## config.mk

```make
export PLATFORM = asap7
export DESIGN_NAME = mulmod4591_arbiter
export DESIGN_NICKNAME = d
export VERILOG_FILES = /design/src/rtl/mulmod4591_arbiter.sv
export SDC_FILE = /design/constraint.sdc
export NUM_CORES = 1
export LEC_CHECK = 0
export BUFFER_PORTS_ARGS = -buffer_cell BUFx4_ASAP7_75t_R
export CAP_MARGIN = 25
export CORE_ASPECT_RATIO = 1.25
export CORE_MARGIN = 0.5
export CORE_UTILIZATION = 35
export CORNER = TC
export CTS_CLUSTER_DIAMETER = 50
export DETAILED_ROUTE_END_ITERATION = 8
export SLEW_MARGIN = 10
export SYNTH_ARGS = -nofsm -noshare
export SYNTH_HDL_FRONTEND = slang
export SYNTH_SLANG_ARGS = --single-unit
```

## constraint.sdc

```tcl
# times in ps, capacitances in fF
create_clock -name Clk -period 1290 [get_ports Clk]
set_input_delay 193.5 -clock Clk [delete_from_list [all_inputs] [get_ports Clk]]
set_output_delay 193.5 -clock Clk [all_outputs]
set_load 2 [all_outputs]
```

## src/rtl/mulmod4591_arbiter.sv

```systemverilog
// Round-robin front end for a shared mod-4591 multiplier.
// Issues one product per cycle and routes reduced results back by requester ID.
module mulmod4591_arbiter #(
    parameter int N_REQ   = 4,
    parameter int ID_W    = 2,
    parameter int P_WIDTH = 16,
    parameter int LAT     = 3
) (
    input  logic                       Clk,
    input  logic                       Reset,
    input  logic [N_REQ-1:0]           Req,
    input  logic [N_REQ*P_WIDTH-1:0]   ReqA,
    input  logic [N_REQ*P_WIDTH-1:0]   ReqB,
    input  logic                       Hold,
    output logic [N_REQ-1:0]           Gnt,
    output logic [2*P_WIDTH-1:0]       MulIn,
    output logic                       MulValid,
    input  logic [P_WIDTH-1:0]         MulOut,
    output logic [N_REQ-1:0]           RspValid,
    output logic [P_WIDTH-1:0]         RspData,
    output logic                       ErrOperand,
    output logic                       Busy
);

    localparam logic [P_WIDTH-1:0] MODULUS = P_WIDTH'(4591);
    localparam logic [ID_W-1:0]    PTR_RST = ID_W'(N_REQ - 1);

    // Round-robin pointer: last requester that completed a transfer
    logic [ID_W-1:0]          r_ptr;

    // Issue stage
    logic                     r_mul_valid;
    logic [2*P_WIDTH-1:0]     r_mul_in;
    logic [ID_W-1:0]          r_issue_id;
    logic                     r_err;

    // Tag pipeline mirroring the external reduction latency
    logic [LAT-1:0]           r_tag_v;
    logic [ID_W-1:0]          r_tag_id [LAT];

    // Response register
    logic [N_REQ-1:0]         r_rsp_valid;
    logic [P_WIDTH-1:0]       r_rsp_data;

    // Arbitration and operand selection
    logic [ID_W-1:0]          w_cand;
    logic [ID_W-1:0]          w_win;
    logic                     w_found;
    logic                     w_accept;
    logic [P_WIDTH-1:0]       w_a;
    logic [P_WIDTH-1:0]       w_b;
    logic [2*P_WIDTH-1:0]     w_prod;
    logic                     w_bad;

    // Find the first asserted request after the pointer, wrapping around
    always_comb begin
        w_found = 1'b0;
        w_win   = '0;
        w_cand  = '0;
        for (int k = 1; k <= N_REQ; k++) begin
            w_cand = ID_W'((int'(r_ptr) + k) % N_REQ);
            if (!w_found && Req[w_cand]) begin
                w_found = 1'b1;
                w_win   = w_cand;
            end
        end
    end

    // One-hot grant, suppressed by Hold and while Reset is high
    always_comb begin
        Gnt = '0;
        if (w_found && !Hold && !Reset) begin
            Gnt[w_win] = 1'b1;
        end
    end

    assign w_accept = |(Req & Gnt);
    assign w_a      = ReqA[w_win*P_WIDTH +: P_WIDTH];
    assign w_b      = ReqB[w_win*P_WIDTH +: P_WIDTH];
    assign w_prod   = {{P_WIDTH{1'b0}}, w_a} * {{P_WIDTH{1'b0}}, w_b};
    assign w_bad    = (w_a >= MODULUS) || (w_b >= MODULUS);

    // Issue the winner's full product; pointer moves only on acceptance
    always_ff @(posedge Clk or posedge Reset) begin
        if (Reset) begin
            r_mul_valid <= 1'b0;
            r_mul_in    <= '0;
            r_issue_id  <= '0;
            r_ptr       <= PTR_RST;
            r_err       <= 1'b0;
        end else begin
            r_mul_valid <= w_accept;
            if (w_accept) begin
                r_mul_in   <= w_prod;
                r_issue_id <= w_win;
                r_ptr      <= w_win;
                if (w_bad) begin
                    r_err <= 1'b1;
                end
            end
        end
    end

    // Carry {valid, ID} alongside the external reduction pipeline
    always_ff @(posedge Clk or posedge Reset) begin
        if (Reset) begin
            r_tag_v <= '0;
            for (int i = 0; i < LAT; i++) begin
                r_tag_id[i] <= '0;
            end
        end else begin
            r_tag_v[0]  <= r_mul_valid;
            r_tag_id[0] <= r_issue_id;
            for (int i = 1; i < LAT; i++) begin
                r_tag_v[i]  <= r_tag_v[i-1];
                r_tag_id[i] <= r_tag_id[i-1];
            end
        end
    end

    // Capture the reduced result and strobe its owner for one cycle
    always_ff @(posedge Clk or posedge Reset) begin
        if (Reset) begin
            r_rsp_valid <= '0;
            r_rsp_data  <= '0;
        end else begin
            r_rsp_valid <= '0;
            if (r_tag_v[LAT-1]) begin
                r_rsp_valid[r_tag_id[LAT-1]] <= 1'b1;
                r_rsp_data                   <= MulOut;
            end
        end
    end

    assign MulIn      = r_mul_in;
    assign MulValid   = r_mul_valid;
    assign RspValid   = r_rsp_valid;
    assign RspData    = r_rsp_data;
    assign ErrOperand = r_err;
    assign Busy       = r_mul_valid | (|r_tag_v) | (|r_rsp_valid);

endmodule

```

# ---- After elaboration in Yosys (flattened, before gate mapping)
# Index checks and enable logic that the tools add are counted.
dict set report totals {
  reg_bits 67
  inputBits 151
  out_inout_bits 59
  word_cells 70
}
dict set report classes {
  add_sub_neg 4
  n_mul 1
  n_lt_le_gt_ge 10
  shift 2
  muxes 22
  bitwise_logic 3
  reduce_logical 17
}
# op n
set ops {}
lappend ops {{variable part select 64 x 7 -> 16 bit} 2}
lappend ops {{>= comparator 16 x 13 -> 1 bit (second input constant)} 2}
lappend ops {{multiplier 16 x 16 -> 32 bit} 1}
lappend ops {{< comparator 2 x 3 -> 1 bit (second input constant)} 6}
lappend ops {{2-to-1 mux 1 bit} 10}
lappend ops {{binary-select mux 1 bit (select 2 bit)} 4}
lappend ops {{2-to-1 mux 2 bit} 4}
lappend ops {{2-to-1 mux 4 bit} 2}
lappend ops {{OR reduction 4 bit} 2}
lappend ops {{logical AND 1 bit} 7}
lappend ops {{logical NOT 1 bit} 5}
lappend ops {{adder 2 x 1 -> 2 bit (second input constant)} 2}
lappend ops {{adder 2 bit (second input constant)} 2}
lappend ops {{bitwise AND 4 bit} 1}
lappend ops {{demux 1 bit (select 2 bit)} 2}
lappend ops {{>= comparator 2 x 1 -> 1 bit (second input constant)} 2}
lappend ops {{OR reduction 3 bit} 1}
lappend ops {{OR 1 bit} 2}
lappend ops {{AND reduction 2 bit} 1}
lappend ops {{logical OR 1 bit} 1}

# ---- Longest topological paths before layout
# Gate-level depths: netlist of the first run.
dict set report logic_depth {
  word_depth 21
  ltp_mapped 32
  depth_no_buf 28
}

# ---- Worst setup path before layout of the first run
# OpenSTA, ideal clock, no wires.
dict set report synth_timing {
  path_kind {input-to-reg}
  startpoint {input port Req[3]}
  endpoint {register r_mul_in[30], in the netlist MulIn[30]}
  setup_ps 19.1
  arrival_ps 1225.5
  required_time_ps 1270.9
  path_slack_ps 45.4
  path_stages 32
  n_path_buf 4
  path_cell_list {AND2x2 OA31x2 OAI21x1 BUFx3 BUFx2 BUFx2 AND2x2 OR3x1 OA21x2 BUFx2 AND2x2 FAx1 INVx1 FAx1 INVx1 FAx1 INVx1 FAx1 INVx1 FAx1 INVx1 FAx1 XNOR2x2 OR4x1 OA22x2 OA211x2 OA31x2 OR4x1 AND2x2 OA211x2 XNOR2x2 AO21x1}
}
dict set report synth_between {
  elab_chain_cells 19
  elab_cells_between_ends 35
  cone_classes {mul: 1; order compare: 2; shift: 2; mux: 19; bitwise: 1; reduce/logical: 10}
}
# item line
set synth_rtl {}
lappend synth_rtl {{start, declared} 11} ;# input logic [N_REQ-1:0] Req,
lappend synth_rtl {{parallel branches: the longest is 19 deep, another holds binary-select mux 1 bit (select 2 bit)} --}
lappend synth_rtl {{end signal, assigned} 94} ;# r_mul_in <= w_prod;
lappend synth_rtl {{end, declared} 33} ;# logic [2*P_WIDTH-1:0] r_mul_in;
# Parallel ways; which one is timed is not known. The select of a mux whose other input is x is not followed.
# A chain may end at the register's enable or synchronous reset.

# ---- Final worst setup path of the first run
# Ends and elaborated chain as after synthesis.

==> reports/summary.txt, run 1 <==
status - finished clean
DRC - 0
Yosys top cell area share - 0.201
Fillers - 2721
CP most frequent cell - FAx1
Area Overhead vs Synth - 15.6%
drt via density - 6.39
cell area after synthesis - 189 µm²
largest net degree at the start of global routing - 52
CP Capture Type - flop
CTS tree - built
layout cell share with drive strength beyond 1 - 0.473
family with the most delay on the worst path - compound AO/OA/AOI/OAI gates
height of the die - 26.9 µm
Clk Latency, worst-skew pair - 56 ps
Post-DP HPWL - 3540 µm
leading area contributor after synthesis - FAx1
Min-Delay Path Class - reg2reg
Core Region - 530 µm²
Hold Fails Final Rpt - 0
cts bufs inserted - 9
largest cells by area after synthesis - FAx1, DFFASRHQNx1, AND2x2
Peak Freq - 0.807 GHz
synth warn - 1
Post-CTS Resized - 0
GRT Resource Usage Total - 0.0857
Yosys cell types - 42
Initial Util - 0.355
final wirelength - 4040 µm
Finished Cell Area - 218 µm²
number of I/O port buffers - 209
most frequent cell after synthesis - INVx1
Async SR Flop Fraction - 1.00
Via Count - 13200
Worst path slowest cell - FAx1
RSZ-0062 raised after global routing - false
top cells by count, synth - INVx1, AND2x2, FAx1
ANT cells - 0
clock slew seen by the registers of the worst setup and hold paths - 17 ps
Setup TNS Final - 0 ps
1st-iter DRT viols - 250
Seq/Total Area, Yosys - 0.135
Max Cap Viol - 0
Die Span X - 21.8 µm
# Post-CTS Setup Buffers - 0
Antenna Violating Nets Remaining - 0
grt total ovfl - 0
Cell Rows - 95
Clock Sinks - 67
DRT Pass-1 Iters - 4
CP Class - in2reg
final number of max-transition violations - 0
final setup violation count - 0
vias in the first global route - 13000
Cells after Synth - 1630
first-pass GRT wire length - 6610 µm
Tmin final - 1240 ps
Setup Skew - 3.41 ps
H-tree depth - 3
root buffer cell - BUFx8
CP arrival - 1276 ps
Top Ports - 210
biggest cell delay along the critical path - 101 ps
Placed Area - 215 µm²
Final Worst Setup Slack - 50.4 ps
hold buffers post-CTS - 0
Worst Max-Slew Pin Slew - 216 ps
top_reg_cell synth - DFFASRHQNx1
Final Cycle Share - 0.961
CTS Buffer Depth - 2
Slew headroom - 0.324
pre-CTS setup slack - -2.66 ps
routability-driven placement congestion ratio - 0.575
die area - 586 µm²
CP startpoint kind - input port
maximum fanout along the worst path - 29
NumNets Final - 2210
Yosys reg bits - 67
CP Buf/Inv Count - 4
CP Data Required Time - 1326 ps
mean routed wirelength per cell - 1.95 µm
syn avg cell area - 0.116 µm²
==> routing by layer <==
metal | global-route usage | vias up | wire length [µm]
M1 | - | 4986 | -
M2 | 0.210 | 7536 | 1650
M3 | 0.173 | 634 | 1990
M4 | 0.0221 | 62 | 348
M5 | 0.0122 | 2 | 51
M6 | 0 | 0 | 0
M7 | 0 | - | 0
==> final timing paths <==
| check | start | endpoint | slack, ps | cells past startpoint |
|---|---|---|---|---|
| max in group asynchronous | Reset | r_ptr[1]$_DFFE_PP1P_ | 975 | 3 |
| setup reg to reg | r_ptr[0]$_DFFE_PP1P_ | MulIn[30]$_DFFE_PP0P_ | 114 | 26 |
| hold / removal | r_tag_id[4]$_DFF_PP0_ | r_tag_id[2]$_DFF_PP0_ | 43 | 1 |
| setup / recovery | Req[3] | MulIn[30]$_DFFE_PP0P_ | 50 | 27 |
| min in group asynchronous | Reset | RspData[1]$_DFFE_PP0P_ | 160 | 2 |
| hold reg to reg | r_tag_id[4]$_DFF_PP0_ | r_tag_id[2]$_DFF_PP0_ | 43 | 1 |
==> through the flow <==
step	hold WS, ps	instances	utilization
6_report	43.4	2068	0.411
5_1_grt	45.2	2068	0.411
4_1_cts	44.4	2068	0.411
3_5_place_dp	47.0	2052	0.406
3_3_place_gp	46.6	2052	0.406
2_1_floorplan	46.6	1696	-
==> cells in the final DEF, fill, tap and decap left out, drive strengths merged, types with 3 or more instances in the layout <==
cell / Yosys / layout
MAJ: 34 / 34
XNOR2: 103 / 103
INV: 355 / 358
AO21: 62 / 62
BUF: 87 / 266
XOR2: 36 / 36
OAI21: 13 / 13
OA22: 6 / 6
AO211: 24 / 24
OA21: 59 / 59
TIEHI: 1 / 67
AOI211: 4 / 4
OR3: 36 / 36
NAND2: 77 / 77
OA211: 50 / 50
NOR2: 42 / 42
OR2: 35 / 35
AND3: 23 / 23
AOI21: 8 / 8
DFFASRHQN: 67 / 67
OR4: 14 / 14
AND4: 19 / 19
AND2: 275 / 275
OA31: 3 / 3
FA: 186 / 186
==> registers in the layout, summed over array words and instances (netlist names) <==
signal	flops
MulIn	32
RspData	16
r_tag_id	6
RspValid	4
r_tag_v	3
r_issue_id	2
r_ptr	2
ErrOperand	1
MulValid	1
==> area by class of cell <==
| class | count | area, µm² | area share |
|---|---|---|---|
| Inverter | 355 | 15.6 | 0.0714 |
| Tap cell | 190 | 5.54 | 0.0254 |
| Multi-Input combinational cell | 1120 | 140 | 0.644 |
| Timing Repair Buffer | 253 | 25.5 | 0.117 |
| Clock buffer | 13 | 2.26 | 0.0104 |
| Clock inverter | 3 | 0.321 | 0.00147 |
| Sequential cell | 67 | 25.4 | 0.117 |
| Tie cell | 67 | 2.93 | 0.0134 |
==> cell families after synthesis <==
group	count (synthesis)	synth area share
compound gates	235	0.151
xor+xnor	139	0.119
fa+ha+maj	220	0.225
simple gates	526	0.249
flops	67	0.135
buf+inv	442	0.120
other cells	1	0.000232
Power of run 1 is left out: the tool's default activity adds up to more than one toggle a clock period on the data nets, which glitch-free logic cannot reach.
==> run 2, diff against run 1 <==
CORE_UTILIZATION = 60   (was 35)
PLACE_DENSITY = 0.84   (was unset)
SKIP_CTS_REPAIR_TIMING = 1   (was unset)
==> run 2 against run 1 <==
Against the previous run: final area down 1.5%; largest cell class unchanged; clock skew up 3.1 ps; hold slack improved by 2.1 ps; critical path depth increased by 1.
==> reports/summary.txt, run 2 (same netlist as run 1, synthesis figures left out) <==
status - finished clean
CTS tree - built
ANT cells - 0 (unchanged)
H-tree depth - 3 (unchanged)
GRT Resource Usage Total - 0.130 (+0.0440)
Worst Max-Slew Pin Slew - 224 ps (+7.86 ps)
Clk Latency, worst-skew pair - 66 ps (+11 ps)
NumNets Final - 2198 (-0.54%)
register area - 25.4 µm² (unchanged)
root buffer cell - BUFx4
CP Class - in2reg
Post-DP HPWL - 3100 µm (-12%)
Min-Delay Path Class - reg2reg
WHS - 45.5 ps (+2.09 ps)
Initial Util - 0.607 (+0.251)
maximum fanout along the worst path - 29 (unchanged)
Reg-to-Reg Start - r_ptr[1]$_DFFE_PP1P_
Finished Core Util - 0.691 (+0.280)
final number of max-transition violations - 0 (unchanged)
Via Count - 13500 (+1.8%)
Antenna Violating Nets Remaining - 0 (unchanged)
height of the die - 20.8 µm (-23%)
clock slew seen by the registers of the worst setup and hold paths - 23 ps (+7 ps)
Top Ports - 210 (unchanged)
vias in the first global route - 13300 (+2.9%)
DRT Pass-1 Iters - 4 (unchanged)
die area - 351 µm² (-40%)
RSZ-0062 raised after global routing - false
CP Data Required Time - 1338 ps (+12 ps)
Cell Rows - 73 (-23%)
max reg flops - 32 (unchanged)
final setup violation count - 0 (unchanged)
Tmin final - 1245 ps (+4.92 ps)
CP arrival - 1292 ps (+16 ps)
layout cell share with drive strength beyond 1 - 0.469 (-0.00339)
routability-driven placement congestion ratio - 0.600 (+4.4%)
Area Overhead vs Synth - 13.9%
Setup Skew - 6.49 ps (+3.08 ps)
Core Region - 311 µm² (-41%)
Die Span X - 16.9 µm (-23%)
first-pass GRT wire length - 6110 µm (-7.6%)
area of the multi-input gates - 140 µm² (unchanged)
most frequent cells in the layout - INVx1, AND2x2, BUFx4
largest net degree at the start of global routing - 68 (+31%)
Hold Fails Final Rpt - 0 (unchanged)
grt total ovfl - 0 (unchanged)
hold wc startpoint - r_tag_id[2]$_DFF_PP0_
Setup TNS Final - 0 ps (unchanged)
Max Cap Viol - 0 (unchanged)
most common cell after layout, fill and taps aside - INVx1
Peak Freq - 0.803 GHz (-0.40%)
Final Cycle Share - 0.965 (+0.00381)
CTS Buffer Depth - 2 (unchanged)
crit path from - Req[3]
Clock Sinks - 67 (unchanged)
CP startpoint kind - input port
CP Capture Type - flop
cts bufs inserted - 9 (unchanged)
drt via density - 6.69 (+4.6%)
1st-iter DRT viols - 346 (+38%)
Fillers - 1537 (-44%)
mean routed wirelength per cell - 1.79 µm (-8.4%)
final wirelength - 3600 µm (-11%)
Slew headroom - 0.299 (-0.0246)
number of I/O port buffers - 209 (unchanged)
DRC - 0 (unchanged)
## run 2: changes by cell type in the layout (fill, tap and decap cells not counted)
cell	previous run	this run
BUFx3	38	29
BUFx2	1	0
BUFx8	9	0
CKINVDCx5p33	0	1
BUFx4	209	218
INVx4	0	3
INVx3	0	1
BUFx10	3	1
INVx5	2	0
BUFx6f	6	3
## run 2: cell type report
cell class | instances | area share
Tap cell | 146 | 0.0198
Inverter | 355 | 0.0725
Clock inverter | 6 | 0.00360
Timing Repair Buffer | 241 | 0.113
Multi-Input combinational cell | 1120 | 0.654
Tie cell | 67 | 0.0136
Sequential cell | 67 | 0.118
Clock buffer | 10 | 0.00523
## run 2: final timing paths
path	end	slack, ps	cells past startpoint
min in group asynchronous	r_issue_id[1]$_DFFE_PP0P_	182	3
worst max-delay path	MulIn[30]$_DFFE_PP0P_	45	28
max in group asynchronous	r_ptr[1]$_DFFE_PP1P_	1028	3
worst min register to register	r_tag_id[0]$_DFF_PP0_	45	1
worst min-delay path	r_tag_id[0]$_DFF_PP0_	45	1
worst max register to register	MulIn[30]$_DFFE_PP0P_	98	27
## run 2: worst max-delay path: stages
cell and delay, ps:
BUFx4 25, OR2x2 25, OA31x2 45, OA21x2 58, AND2x2 38, OR3x1 28, OA21x2 39, NAND2x1 31
FAx1 75, FAx1 56, INVx1 23, FAx1 48, INVx1 21, FAx1 48, INVx1 21, FAx1 42
INVx1 19, FAx1 105, XNOR2x2 52, OR4x1 42, OA22x2 30, OA211x2 38, OA31x2 26, OR4x1 45
AND2x2 25, OA211x2 31, XNOR2x2 29, AO21x1 18
## run 2: metrics by stage
stage,cells,setup slack [ps],area (µm²)
6_report,2012,45.4,215
5_1_grt,2012,16.6,215
4_1_cts,2012,56.3,215
3_5_place_dp,1996,-17.4,213
3_3_place_gp,1996,13.4,213
2_1_floorplan,1696,45.4,191
## run 2: layer usage
| metal | vias to the layer above | GRT usage | wire [µm] |
|---|---|---|---|
| M7 | - | 0 | 0 |
| M6 | 0 | 0 | 0 |
| M5 | 0 | 0.0211 | 71 |
| M4 | 90 | 0.0243 | 413 |
| M3 | 918 | 0.287 | 1940 |
| M2 | 7482 | 0.295 | 1180 |
| M1 | 4965 | - | - |
Power of run 2 is left out for the same reason.
==> run 3, diff against run 2 <==
CORE_UTILIZATION = 28   (was 60)
PLACE_DENSITY = unset   (was 0.84)
==> run 3 against run 2 <==
Against the previous run: routed wire length grew 17%; register-to-register slack gained 18 ps; non-clock buffer count grew 7; critical path type unchanged; global-route usage shrank 5.7 points; sequential share of layout area shrank 0.18 points; die area grew 110%.
==> reports/summary.txt, run 3 (same netlist as run 1, synthesis figures left out) <==
NumNets Final - 2205 (+0.32%)
final wirelength - 4210 µm (+17%)
Hold Fails Final Rpt - 0 (unchanged)
Via Count - 13200 (-1.5%)
largest net degree at the start of global routing - 44 (-35%)
Final Cycle Share - 0.959 (-0.00566)
Top Ports - 210 (unchanged)
first-pass GRT wire length - 6860 µm (+12%)
max reg flops - 32 (unchanged)
family with the most delay on the worst path - compound AO/OA/AOI/OAI gates
DRC - 0 (unchanged)
routability-driven placement congestion ratio - 0.563 (-6.0%)
clock slew seen by the registers of the worst setup and hold paths - 16 ps (-8 ps)
RSZ-0062 raised after global routing - false
Worst path slowest cell - FAx1
height of the die - 30.0 µm (+44%)
most used routing layer - M2
Slew headroom - 0.508 (+0.208)
Fillers - 3195 (+110%)
CP startpoint kind - input port
status - finished clean
Placed Area - 215 µm² (+1.2%)
CP arrival - 1274 ps (-18 ps)
CTS tree - built
vias in the first global route - 13200 (-0.72%)
Min-Delay Path Class - reg2reg
most frequent cells in the layout - INVx1, AND2x2, BUFx4
M4 Use GR - 0.0189 (-0.00541)
maximum fanout along the worst path - 42 (+45%)
Max Cap Viol - 0 (unchanged)
Layout Cells excl Fill - 2087 (+3.7%)
CP Buf/Inv Count - 5 (unchanged)
M3 Track Usage GR - 0.148 (-0.138)
GRT Resource Usage Total - 0.0728 (-0.0569)
Core Region - 669 µm² (+120%)
Peak Freq - 0.808 GHz (+0.59%)
DRT Pass-1 Iters - 4 (unchanged)
Clock Sinks - 67 (unchanged)
Cell Rows - 107 (+47%)
Clk Latency, worst-skew pair - 56 ps (-10 ps)
ANT cells - 0 (unchanged)
area of the multi-input gates - 140 µm² (unchanged)
Tmin final - 1237 ps (-7.30 ps)
final number of max-transition violations - 0 (unchanged)
H-tree depth - 3 (unchanged)
biggest cell delay along the critical path - 101 ps (-3 ps)
Antenna Violating Nets Remaining - 0 (unchanged)
root buffer cell - BUFx8
CP Data Required Time - 1327 ps (-11 ps)
Setup Skew - 4.05 ps (-2.43 ps)
cts bufs inserted - 9 (unchanged)
Initial Util - 0.282 (-0.325)
Finished Cell Area - 218 µm² (+1.5%)
CP Capture Type - flop
grt total ovfl - 0 (unchanged)
dpl cells - 2070 (+3.7%)
CTS Buffer Depth - 2 (unchanged)
register area - 25.4 µm² (unchanged)
most common cell after layout, fill and taps aside - INVx1
drt via density - 6.35 (-5.1%)
number of I/O port buffers - 209 (unchanged)
final setup violation count - 0 (unchanged)
layout cell share with drive strength beyond 1 - 0.471 (+0.00198)
Area Overhead vs Synth - 15.7%
CP Class - in2reg
Post-DP HPWL - 3660 µm (+18%)
Die Span X - 24.2 µm (+44%)
Worst Max-Slew Pin Slew - 158 ps (-66.7 ps)
1st-iter DRT viols - 294 (-15%)
die area - 726 µm² (+110%)
mean routed wirelength per cell - 2.02 µm (+13%)
M2 Usage GRT - 0.173 (-0.122)
==> run 3: final timing paths <==
check	cells after the start	slack, ps	end	from
min reg2reg	1	45	r_tag_id[2]$_DFF_PP0_	r_tag_id[4]$_DFF_PP0_
max	28	53	MulIn[30]$_DFFE_PP0P_	Req[3]
min	1	45	r_tag_id[2]$_DFF_PP0_	r_tag_id[4]$_DFF_PP0_
min in group asynchronous	2	169	MulIn[17]$_DFFE_PP0P_	Reset
max reg2reg	27	116	MulIn[30]$_DFFE_PP0P_	r_ptr[0]$_DFFE_PP1P_
max in group asynchronous	3	999	RspData[10]$_DFFE_PP0P_	Reset
==> run 3: layer usage <==
metal	part of all wire	vias to the layer above	wire length, µm
M5	0.016	0	68
M6	0	0	0
M2	0.41	7549	1720
M3	0.49	663	2070
M7	0	-	0
M4	0.084	63	352
M1	-	4972	-
==> run 3: metrics by stage <==
stage | util | worst slack [ps] | setup TNS, ps | hold WS, ps
finish | 0.326 | 52.7 | 0 | 45.5
detailed placement | 0.322 | -23.4 | -60.9 | 47.1
global route | 0.326 | 12.6 | 0 | 47.1
floorplan | - | 45.4 | 0 | 46.6
global placement | 0.322 | 1.59 | 0 | 47.4
CTS | 0.326 | 39.0 | 0 | 45.6
==> run 3: cell type report <==
| class | count | area share |
|---|---|---|
| multi-input combinational | 1120 | 0.644 |
| tap | 214 | 0.0286 |
| clock buffer | 12 | 0.00930 |
| sequential | 67 | 0.116 |
| tie | 67 | 0.0134 |
| inverter | 355 | 0.0714 |
| clock inverter | 4 | 0.00267 |
| timing repair buffer | 248 | 0.114 |
Power of run 3 is left out for the same reason.
